[config.mk]
export PLATFORM = asap7
export DESIGN_NAME = inst_encoder
export DESIGN_NICKNAME = d
export VERILOG_FILES = /design/src/rtl/inst_encoder.sv
export SDC_FILE = /design/constraint.sdc
export NUM_CORES = 1
export LEC_CHECK = 0
export BUFFER_PORTS_ARGS = -buffer_cell BUFx2_ASAP7_75t_R
export CAP_MARGIN = 20
export CORE_UTILIZATION = 51
export CORNER = WC
export DETAILED_ROUTE_END_ITERATION = 6
export GPL_TIMING_DRIVEN = 0
export HOLD_SLACK_MARGIN = 8.0
export PLACE_DENSITY = 0.85
export SYNTH_ARGS = -nofsm -noshare
export SYNTH_HDL_FRONTEND = slang
export SYNTH_SLANG_ARGS = --single-unit
[constraint.sdc]
# times in ps, capacitances in fF
create_clock -name clk -period 460 [get_ports clk]
set_input_delay 46 -clock clk [delete_from_list [all_inputs] [get_ports clk]]
set_output_delay 46 -clock clk [all_outputs]
set_load 1 [all_outputs]
[src/rtl/inst_encoder.sv]
// RV32I instruction encoder: packs decoded fields into a 32-bit word with range/alignment checks.
// Registered output stage plus one skid entry keeps in_ready free of any path from out_ready.
module inst_encoder #(
  parameter int unsigned ERR_CNT_W = 16
) (
  input  logic                 clk,
  input  logic                 rst,
  input  logic                 in_valid,
  output logic                 in_ready,
  input  logic [2:0]           fmt,
  input  logic [6:0]           opcode,
  input  logic [4:0]           rd,
  input  logic [4:0]           rs1,
  input  logic [4:0]           rs2,
  input  logic [2:0]           funct3,
  input  logic [6:0]           funct7,
  input  logic [31:0]          imm,
  output logic                 out_valid,
  input  logic                 out_ready,
  output logic [31:0]          out_instr,
  output logic                 out_err,
  output logic [ERR_CNT_W-1:0] err_count
);

  typedef enum logic [2:0] {
    FMT_R     = 3'd0,
    FMT_I     = 3'd1,
    FMT_S     = 3'd2,
    FMT_B     = 3'd3,
    FMT_U     = 3'd4,
    FMT_J     = 3'd5,
    FMT_SHIFT = 3'd6,
    FMT_ILL   = 3'd7
  } fmt_e;

  fmt_e                 w_fmt;
  logic [31:0]          w_instr;
  logic                 w_err;
  logic                 w_acc;
  logic                 w_out_free;
  logic                 w_hi11_ok;
  logic                 w_hi12_ok;
  logic                 w_hi20_ok;

  logic                 r_in_ready;
  logic                 r_out_valid;
  logic [31:0]          r_out_instr;
  logic                 r_out_err;
  logic                 r_sk_valid;
  logic [31:0]          r_sk_instr;
  logic                 r_sk_err;
  logic [ERR_CNT_W-1:0] r_err_count;

  assign w_fmt      = fmt_e'(fmt);
  // A value fits in N signed bits when all bits above N-1 match the sign bit.
  assign w_hi11_ok  = (&imm[31:11]) || (~|imm[31:11]);
  assign w_hi12_ok  = (&imm[31:12]) || (~|imm[31:12]);
  assign w_hi20_ok  = (&imm[31:20]) || (~|imm[31:20]);

  always_comb begin
    w_instr = '0;
    w_err   = 1'b0;
    case (w_fmt)
      FMT_R: begin
        w_instr = {funct7, rs2, rs1, funct3, rd, opcode};
      end
      FMT_I: begin
        w_instr = {imm[11:0], rs1, funct3, rd, opcode};
        w_err   = !w_hi11_ok;
      end
      FMT_S: begin
        w_instr = {imm[11:5], rs2, rs1, funct3, imm[4:0], opcode};
        w_err   = !w_hi11_ok;
      end
      FMT_B: begin
        w_instr = {imm[12], imm[10:5], rs2, rs1, funct3, imm[4:1], imm[11], opcode};
        w_err   = !w_hi12_ok || imm[0];
      end
      FMT_U: begin
        w_instr = {imm[31:12], rd, opcode};
        w_err   = |imm[11:0];
      end
      FMT_J: begin
        w_instr = {imm[20], imm[10:1], imm[11], imm[19:12], rd, opcode};
        w_err   = !w_hi20_ok || imm[0];
      end
      FMT_SHIFT: begin
        w_instr = {funct7, imm[4:0], rs1, funct3, rd, opcode};
        w_err   = |imm[31:5];
      end
      FMT_ILL: begin
        w_instr = '0;
        w_err   = 1'b1;
      end
      default: begin
        w_instr = '0;
        w_err   = 1'b1;
      end
    endcase
  end

  assign w_acc      = in_valid && r_in_ready;
  assign w_out_free = !r_out_valid || out_ready;

  always_ff @(posedge clk or posedge rst) begin
    if (rst) begin
      r_in_ready  <= 1'b0;
      r_out_valid <= 1'b0;
      r_out_instr <= '0;
      r_out_err   <= 1'b0;
      r_sk_valid  <= 1'b0;
      r_sk_instr  <= '0;
      r_sk_err    <= 1'b0;
      r_err_count <= '0;
    end else begin
      // in_ready is low whenever the skid holds a word, so skid refill and accept never coincide.
      if (w_out_free) begin
        if (r_sk_valid) begin
          r_out_valid <= 1'b1;
          r_out_instr <= r_sk_instr;
          r_out_err   <= r_sk_err;
          r_sk_valid  <= 1'b0;
        end else if (w_acc) begin
          r_out_valid <= 1'b1;
          r_out_instr <= w_instr;
          r_out_err   <= w_err;
        end else begin
          r_out_valid <= 1'b0;
        end
      end else if (w_acc) begin
        r_sk_valid <= 1'b1;
        r_sk_instr <= w_instr;
        r_sk_err   <= w_err;
      end

      r_in_ready <= !(!w_out_free && (r_sk_valid || w_acc));

      if (w_acc && w_err && !(&r_err_count)) begin
        r_err_count <= r_err_count + ERR_CNT_W'(1);
      end
    end
  end

  assign in_ready  = r_in_ready;
  assign out_valid = r_out_valid;
  assign out_instr = r_out_instr;
  assign out_err   = r_out_err;
  assign err_count = r_err_count;

endmodule

=== Word level (Yosys, flattened, before mapping) ===
Cells that the tools add are included.

* Output and inout bits: 51
* Register bits: 85

* Mux-type cells: 10
* Bitwise gates (word level): 1
* Reduce and logical (&&, ||, !) cells: 36
* Add/subtract/negate cells: 1
* Equal/unequal tests: 7

{| class="wikitable"
|+ Operators by type and width
! cell !! number
|-
| 32-bit one-hot mux with 8 select lines || 1
|-
| 32-bit 2-to-1 mux || 2
|-
| 27-bit OR reduction || 1
|-
| 12-bit OR reduction || 2
|-
| 21-bit AND reduction || 1
|-
| 21-bit OR reduction || 1
|-
| 20-bit AND reduction || 1
|-
| 20-bit OR reduction || 1
|-
| 16-bit by 1-bit adder with 16-bit output (second input constant) || 1
|-
| 16-bit AND reduction || 1
|-
| 3-bit equality test (second input constant) || 4
|-
| 12-bit AND reduction || 1
|-
| 1-bit zero test || 10
|-
| 1-bit logical OR || 7
|-
| 3-bit by 2-bit equality test with 1-bit output (second input constant) || 2
|-
| 1-bit 2-to-1 mux || 6
|-
| 1-bit one-hot mux with 6 select lines || 1
|-
| 1-bit logical AND || 4
|-
| 2-bit AND reduction || 2
|-
| 2-bit nonzero test || 2
|-
| 3-bit by 1-bit equality test with 1-bit output (second input constant) || 1
|-
| 3-bit zero test || 1
|-
| 2-bit OR reduction || 1
|-
| 1-bit inverter || 1
|}

=== Depth between registers and ports, before layout ===
Gate-level depths: netlist of run 1.

* Depth after elaboration: 8
* Mapped depth: 9
* Depth with buffers taken out: 7

=== Worst setup path after synthesis of run 1 ===
OpenSTA, ideal clock, no wires.

* Path kind: register to register
* From: register r_err_count[0] (netlist: err_count[0])
* To: register r_err_count[7] (netlist: err_count[7])
* Path slack: -43.5 ps
* Data required time: 422.4 ps
* Stages on the path, launching flop included: 9
* Arrival time: 465.9 ps
* Buffers on the path: 1
* Setup time: 37.6 ps
* Path through: DFFASRHQNx1 OR3x1 OR2x2 OR3x1 OR4x1 NOR2x2 BUFx6f OR4x1 XNOR2x1

* Word-level cells in the longest chain between the ends: 3
* Elaborated cells between the ends (all ways): 4

{| class="wikitable"
|+ RTL lines
! item !! line !! RTL
|-
| from (decl) || 52 || <nowiki>logic [ERR_CNT_W-1:0] r_err_count;</nowiki>
|-
| from (signal assigned) || 139 || <nowiki>r_err_count <= r_err_count + ERR_CNT_W'(1);</nowiki>
|-
| branches (longest 3 deep; another with 16-bit by 1-bit adder with 16-bit output) || n/a ||
|}

Several ways; the timed one is not identified.
A chain may end at the register's enable or synchronous reset.

=== Worst setup path in the final report of run 1 ===
* From: register r_err_count[2] (netlist: err_count[2])
* To: register r_err_count[9] (netlist: err_count[9])

The elaborated chain is that of the path after synthesis.

==> run metrics, run 1 <==
area grow syn2layout=27.46%; Vias per Instance=7.191; Pwr Total=0.0005397 W; final std cells w/o fill=881; Setup CP Type=reg -> reg; Setup crit end kind=flop; unrepaired setup endpoints after global routing=true; mean cell area of the mapped netlist=0.1389 um2; Ant. Diodes=0; number of cell rows=44; core area=142.4 um2; post-place setup slack=-70.47 ps; Total GRT Usage=10.64%; GPL Wtd Cong=0.5726; Worst-Margin Slew=97.87 ps; XOR/XNOR Fraction of Synth Area=3.538%; Rel. slew slack=69.42%; Top Layer Used=M5; simple-gate portion of the synthesized area=14.03%; Starting Density=51.79%; crit path max fanout=2; Die ar.=196.7 um2; Tmin final=477.5 ps; DR vias=6335; final setup margin=-17.54 ps; Req. time, crit path=526 ps; Initial DRC Count=225; hold slack=14.01 ps; worst-skew pair later-pin latency=94 ps; largest family of logic cells by synthesized area=compound AO/OA/AOI/OAI gates; Final Util=66.01%; status=complete, but fails checks; Static Leak=892.2 nW; largest net degree at the start of global routing=40; total number of yosys warnings=1; IO Pins=122; CP Launch Type=flop; wire length on M2=558 um; TritonCTS clock tree=done; Worst-path clk slew=38 ps; Peak Freq=2094 MHz; # DRC=0; Die Span Y=14.03 um; M4 WL=238 um; Hold Fails Final Rpt=0; chip width=14.03 um; Routed wire per std cell=1.952 um; worst hold path class=in -> reg; clock buffer depth=2; M3 routed WL=837 um; first-pass GRT wire length=2710 um; clock skew=6.807 ps; global route overflow=0; synthesized area=73.76 um2; Detailed Place HPWL=1330 um; max-slew violation count=0; ratio of cells with drive above 1 in the final layout=39.22%; Final nets=859; Compound-Gate Fraction of Synth Area=29.22%; critical path arrival=543 ps; Gate Count Post-Synth=531; max cap viols=0; Post-DRT Antenna Nets=0; Port Buffers=121; Post-Route WL=1720 um; total CTS buffers=9; vias in the first global route=5720; Final setup viols=15; sequential area share after synthesis=43.68%; Worst VDD drop=2.055 mV; Inst Count DP=826; failing checks=setup timing; drt pass-1 iters=4; H-tree Lvls=3; root buffer cell=BUFx4; Adder-Cell Fraction of Synth Area=0%; number of fillers in the final layout=729; flops & latches, synth=85; library cells used by synthesis=34; power density cells=5741 nW/um2; Clock Sinks=85; Final Cycle Share=103.8%
==> flip-flops by register name (all words and copies together), names as in the netlist <==
name and count:
r_sk_err 1, out_instr 32, r_sk_valid 1, r_sk_instr 32
err_count 16, out_valid 1, in_ready 1, out_err 1
==> worst paths after layout <==
kind | slack (ps) | depth (start not counted) | from | endpoint
hold / removal | 14 | 3 | imm[9] | r_sk_instr[29]$_DFFE_PP0P_
min in group asynchronous | 14 | 4 | rst | err_count[14]$_DFFE_PP0P_
setup / recovery | -18 | 7 | err_count[2]$_DFFE_PP0P_ | err_count[9]$_DFFE_PP0P_
hold reg to reg | 84 | 1 | out_instr[5]$_DFFE_PP0P_ | out_instr[5]$_DFFE_PP0P_
max in group asynchronous | 301 | 6 | rst | out_instr[27]$_DFFE_PP0P_
setup reg to reg | -18 | 7 | err_count[2]$_DFFE_PP0P_ | err_count[9]$_DFFE_PP0P_
==> power breakdown <==
part / leakage (nW) / internal, W / switching, W
sequential: 203 / 0.000213 / 0.0000203
combinational: 663 / 0.000106 / 0.000100
clock: 25.5 / 0.0000419 / 0.0000572
==> what timing repair did <==
action	CTS	global route
resized for setup	2	0
setup buffers	9	2
hold buffers	17	10
endpoints found under the hold margin	29	10
pin swaps	14	6
gates cloned	1	0
endpoints found under the setup margin	16	16
==> per-stage QoR <==
step / instance area, um2 / TNS (ps)
2_1_floorplan: 77.43 / -466.1
3_3_place_gp: 88.82 / -9760
3_5_place_dp: 89.51 / -897.5
4_1_cts: 93.14 / -227.8
5_1_grt: 94.01 / -314.3
6_report: 94.01 / -184.3
==> cell usage in the layout, fill, tap and decap left out, drive strengths merged, types with 5 or more instances in the layout <==
master and n:
OA21 25, AND3 5, AO221 38, DFFASRHQN 85, INV 98, NOR2 14, OA211 36, AND2 20
XNOR2 15, AO22 8, OR2 5, BUF 210, OAI21 5, AOI21 12, TIEHI 85, AO21 57
AND4 5, OR3 18, NAND2 25, OR4 15
==> kinds of logic after synthesis <==
group | after synthesis
flops | 85
buf+inv | 130
xor+xnor | 15
compound gates | 188
other cells | 1
simple gates | 112
==> layout make-up <==
class | count | area (um2) | area share, %
Clock inverter | 3 | 0.2333 | 0.2481
Clock buffer | 13 | 1.341 | 1.427
Timing Repair Buffer | 162 | 12.39 | 13.18
Inverter | 95 | 4.228 | 4.498
Multi-Input combinational cell | 315 | 34.51 | 36.71
Tap cell | 88 | 2.566 | 2.730
Buffer | 35 | 2.799 | 2.978
Tie cell | 85 | 3.718 | 3.955
Sequential cell | 85 | 32.22 | 34.27
==> Yosys cell counts, drive strengths merged <==
master     instances  area share (%)
INV               95             5.7
OA222              4            0.95
OA211             36             5.7
OR2                5            0.59
OA21              25             3.5
OAI21              5            0.79
NOR3               1            0.22
OR4               15             2.1
AOI21             12             1.9
NOR2              14             1.7
DFFASRHQN         85              44
AND4               5            0.69
XNOR2             15             3.5
AND2              20             2.4
NAND2             25             3.0
AND5               2            0.32
TIEHI              1           0.059
AO31               1            0.32
AO221             38             7.5
OR5                2            0.32
BUF               35             3.8
OR3               18             2.2
AO32               1            0.16
AOI211             1            0.24
AO21              57             6.8
AO22               8             1.4
AND3               5            0.59
==> metal layers <==
| layer | track usage, % | vias up |
|---|---|---|
| M4 | 3.131 | 97 |
| M7 | 0 | - |
| M5 | 4.202 | 0 |
| M6 | 0 | 0 |
| M1 | - | 2273 |
| M2 | 23.91 | 3389 |
| M3 | 20.99 | 576 |
==> critical path, stage by stage, from the launching register on <==
cell and delay, ps:
DFFASRHQNx1 99, OR3x1 53, OR2x2 40, OR3x1 48
BUFx2 35, OR3x1 51, OR5x1 76, XNOR2x2 47
Note: power is estimated with default switching activity, not from simulation.
==> inputs of run 2 (changes only) <==
CELL_PAD_IN_SITES_DETAIL_PLACEMENT = 2   (was not set)
CELL_PAD_IN_SITES_GLOBAL_PLACEMENT = 2   (was not set)
CORE_UTILIZATION = 33   (was 51)
==> run metrics, run 2 (synthesis results as in run 1) <==
Final Cycle Share=105.3%; max-slew violation count=0; Total GRT Usage=9.124%; status=complete, but fails checks; clock buffer depth=2; vias in the first global route=6140; DR vias=6138; TritonCTS clock tree=done; CP Launch Type=flop; Inst Count DP=848; crit path max fanout=10; number of fillers in the final layout=1454; Pwr Total=0.0005486 W; unrepaired setup endpoints after global routing=true; number of cell rows=55; critical path arrival=552 ps; final std cells w/o fill=900; Vias per Instance=6.820; hold slack=13.16 ps; Post-Route WL=2136 um; largest net degree at the start of global routing=38; GPL Wtd Cong=0.5436; Initial DRC Count=184; final setup margin=-24.52 ps; Rel. slew slack=68.03%; most frequent cells in the layout=BUFx2 (187), INVx1 (92), DFFASRHQNx1 (85), TIEHIx1 (85), AO21x1 (56); Clock Sinks=85; sequential cell area=32.22 um2; Post-DRT Antenna Nets=0; # DRC=0; area grow syn2layout=28.07%; worst-skew pair later-pin latency=96 ps; Port Buffers=121; max cap viols=0; chip width=16.95 um; Starting Density=33.33%; global route overflow=0; H-tree Lvls=3; Hold Fails Final Rpt=0; multi-input logic area=34.51 um2; IO Pins=122; Sum Neg Setup Slack=-281.8 ps; commonest non-fill, non-tap cell in the layout=BUFx2; Worst VDD drop=1.661 mV; first-pass GRT wire length=3295 um; Die Span Y=16.95 um; drt pass-1 iters=4; ratio of cells with drive above 1 in the final layout=38.99%; Static Leak=884.7 nW; clock skew=6.921 ps; Final setup viols=15; Ant. Diodes=0; worst hold path class=in -> reg; Final nets=856; Setup CP Type=reg -> reg; total CTS buffers=9; Setup crit end kind=flop; failing checks=setup timing; power density cells=5808 nW/um2; Tmin final=484.5 ps; Final Util=42.68%; Req. time, crit path=527 ps; Peak Freq=2064 MHz; Worst-Margin Slew=102.3 ps; root buffer cell=BUFx4; Worst-path clk slew=39 ps; Die ar.=287.3 um2; core area=221.3 um2; Detailed Place HPWL=1672 um; Routed wire per std cell=2.373 um
==> run 2: changes by cell type in the layout (fill, tap and decap cells not counted) <==
cell,change
BUFx2,-4
BUFx3,+1
BUFx6f,-1
BUFx8,+1
INVx3,+1
INVx4,-1
==> run 2: final cells by class <==
| type | instances | share of cell area, % |
|---|---|---|
| buffer | 35 | 2.963 |
| tap | 110 | 3.396 |
| clock inverter | 3 | 0.2315 |
| timing repair buffer | 159 | 12.83 |
| clock buffer | 13 | 1.528 |
| multi-input combinational | 315 | 36.53 |
| inverter | 95 | 4.476 |
| sequential | 85 | 34.11 |
| tie | 85 | 3.936 |
==> run 2: layer usage <==
layer / routed length [um] / vias up / GRT usage, %
M1: - / 2266 / -
M2: 789 / 3422 / 20.16
M3: 1076 / 388 / 19.35
M4: 209 / 62 / 2.667
M5: 60 / 0 / 2.194
M6: 0 / 0 / 0
M7: 0 / - / 0
==> run 2: final timing paths <==
kind,from,end,slack [ps],depth (start not counted)
setup / recovery,err_count[0]$_DFFE_PP0P_,err_count[6]$_DFFE_PP0P_,-25,8
hold / removal,imm[3],r_sk_instr[10]$_DFFE_PP0P_,13,3
setup reg to reg,err_count[0]$_DFFE_PP0P_,err_count[6]$_DFFE_PP0P_,-25,8
hold reg to reg,out_err$_DFFE_PP0P_,out_err$_DFFE_PP0P_,83,1
max in group asynchronous,rst,out_instr[13]$_DFFE_PP0P_,291,6
min in group asynchronous,rst,out_instr[0]$_DFFE_PP0P_,17,4
==> run 2: through the flow <==
stage,worst slack (ps),area (um2)
final,-24.52,94.46
after global routing,-34.96,94.46
after CTS,-28.58,93.95
after detailed placement,-80.97,90.15
after global placement,-127.5,89.46
after floorplan,-41.85,77.43
==> run 2: critical path, stage by stage (launching register included) <==
cell,delay (ps)
DFFASRHQNx1,100
OR3x1,57
OR2x2,40
OR3x1,53
OR4x1,80
NOR2x2,26
BUFx6f,33
OR3x1,32
XNOR2x1,34
==> run 2: power breakdown <==
part	leakage [nW]	total, W	switching, W	internal [W]
Combinational	654	0.000210	0.000103	0.000107
Sequential	203	0.000234	0.0000206	0.000213
Clock	27.5	0.000105	0.0000588	0.0000458
Total	885	0.000549	0.000182	0.000366
==> run 2: what timing repair did <==
action / CTS / global route
hold endpoints to repair: 43 / 5
setup endpoints to repair: 16 / 15
hold buffers: 21 / 5
resized for setup: 0 / 0
pin swaps: 7 / 9
setup buffers: 8 / 2
==> inputs of run 3 (changes only) <==
CORE_UTILIZATION = 36   (was 33)
PLACE_DENSITY = 0.87   (was 0.85)
clock period = 480 ps   (was 460 ps; I/O delays follow)
==> run metrics, run 3 (synthesis results as in run 1) <==
Worst-path clk slew=40 ps; most frequent cells in the layout=BUFx2 (180), INVx1 (92), DFFASRHQNx1 (85), TIEHIx1 (85), AO21x1 (56); Seq pwr share=42.7%; Inst Count DP=842; Final setup viols=7; Pint=0.0003511 W; DR vias=6264; Port Buffers=121; Post-Route WL=2138 um; Req. time, crit path=545 ps; Clock Sinks=85; switching share of power=33.10%; slowest stage cell, crit path=DFFASRHQNx1; ratio of cells with drive above 1 in the final layout=38.28%; Hold Fails Final Rpt=0; critical path arrival=549 ps; clock buffer depth=2; M4 WL=176 um; Rel. slew slack=67.28%; Vias per Instance=7.078; Setup CP Type=reg -> reg; Starting Density=36.85%; Crit path top cell by count=OR3x1; unrepaired setup endpoints after global routing=true; Total GRT Usage=9.599%; Final Cycle Share=100.9%; total CTS buffers=9; CP cell instances=OR3x1, OR2x2, OR3x1, OR4x1, NOR2x2, BUFx6f, OR3x1, XNOR2x1; Static Leak=879.2 nW; worst hold path class=in -> reg; final std cells w/o fill=885; power density cells=5614 nW/um2; Initial DRC Count=191; clock skew=7.246 ps; Ant. Diodes=0; core area=200.2 um2; Tmin final=484.3 ps; Post-DRT Antenna Nets=0; # DRC=0; H-tree Lvls=3; final setup margin=-4.276 ps; GPL Wtd Cong=0.5664; vias in the first global route=6124; max cap viols=0; PostCTS Resize Cnt=0; IO Pins=122; Worst-Margin Slew=104.7 ps; M3 routed WL=1108 um; TritonCTS clock tree=done; drt pass-1 iters=4; Worst VDD drop=1.519 mV; global route overflow=0; Die Span Y=16.31 um; Peak Freq=2065 MHz; Routed wire per std cell=2.416 um; Detailed Place HPWL=1645 um; first-pass GRT wire length=3252 um; hold slack=12.40 ps; max-slew violation count=0; CP Launch Type=flop; Final nets=850; area grow syn2layout=27.06%; power share of the clock group=18.9%; root buffer cell=BUFx4; commonest non-fill, non-tap cell in the layout=BUFx2; worst-skew pair later-pin latency=95 ps; number of cell rows=52; Setup crit end kind=flop; Psw=0.0001742 W; Crit path largest cell delay=100 ps; failing checks=setup timing; chip width=16.31 um; largest net degree at the start of global routing=41; crit path max fanout=10; wire length on M2=804 um; status=complete, but fails checks; Die ar.=266.1 um2; combinational share of power=38.4%; number of fillers in the final layout=1386
run 3: worst paths after layout:
| kind | end | from | cells past startpoint | slack (ps) |
|---|---|---|---|---|
| max | err_count[11]$_DFFE_PP0P_ | err_count[2]$_DFFE_PP0P_ | 8 | -4 |
| min | r_sk_instr[17]$_DFFE_PP0P_ | rs1[2] | 3 | 12 |
| max reg2reg | err_count[11]$_DFFE_PP0P_ | err_count[2]$_DFFE_PP0P_ | 8 | -4 |
| min reg2reg | r_sk_err$_DFFE_PP0P_ | r_sk_err$_DFFE_PP0P_ | 1 | 83 |
| max in group asynchronous | r_sk_instr[11]$_DFFE_PP0P_ | rst | 6 | 356 |
| min in group asynchronous | err_count[1]$_DFFE_PP0P_ | rst | 5 | 36 |
run 3: final cells by class:
class	count	area [um2]	share of cell area, %
multi-input cells	315	34.51	36.82
flip-flops and latches	85	32.22	34.38
repair buffers	153	11.66	12.45
inverters	95	4.228	4.512
tie cells	85	3.718	3.967
well taps	104	3.033	3.236
plain buffers	35	2.799	2.987
clock buffers	12	1.473	1.571
clock inverters	1	0.07290	0.07778
run 3: timing repair:
item	CTS	global route
setup buffers	10	2
pin swaps	6	6
hold buffers	4	14
endpoints found under the hold margin	87	19
endpoints found under the setup margin	16	12
run 3: metal layers:
metal / GRT usage (%) / up-vias / share of wire, %
M1: - / 2251 / -
M2: 21.40 / 3561 / 38
M3: 20.68 / 385 / 52
M4: 2.772 / 67 / 8.2
M5: 1.631 / 0 / 2.3
M6: 0 / 0 / 0
M7: 0 / - / 0
run 3: worst max-delay path: cells and delay by family, from the launching register on:
kind	cells	cell delay [ps]
xor+xnor	1	35
buf+inv	1	35
flops	1	100
simple gates	6	282
run 3: power by group through the flow:
stage                     Combinational (W)   Clock, W  Sequential, W
final                              0.000202  0.0000993       0.000225
after CTS                          0.000200  0.0000998       0.000225
after global placement             0.000187          0       0.000230
after detailed placement           0.000193          0       0.000231
after floorplan                    0.000134          0       0.000227
after global routing               0.000214   0.000105       0.000227
run 3: stage by stage:
step	cell area, um2	setup TNS, ps	power (W)	util (%)	setup WS (ps)
6_report	93.72	-16.07	0.0005262	46.82	-4.276
5_1_grt	93.72	-114.7	0.0005465	46.82	-13.85
4_1_cts	92.55	-2.697	0.0005250	46.24	-0.8399
3_5_place_dp	89.97	-684.1	0.0004236	44.95	-57.07
3_3_place_gp	89.29	-9342	0.0004165	44.61	-107.5
2_1_floorplan	77.43	-206.6	0.0003607	-	-22.07
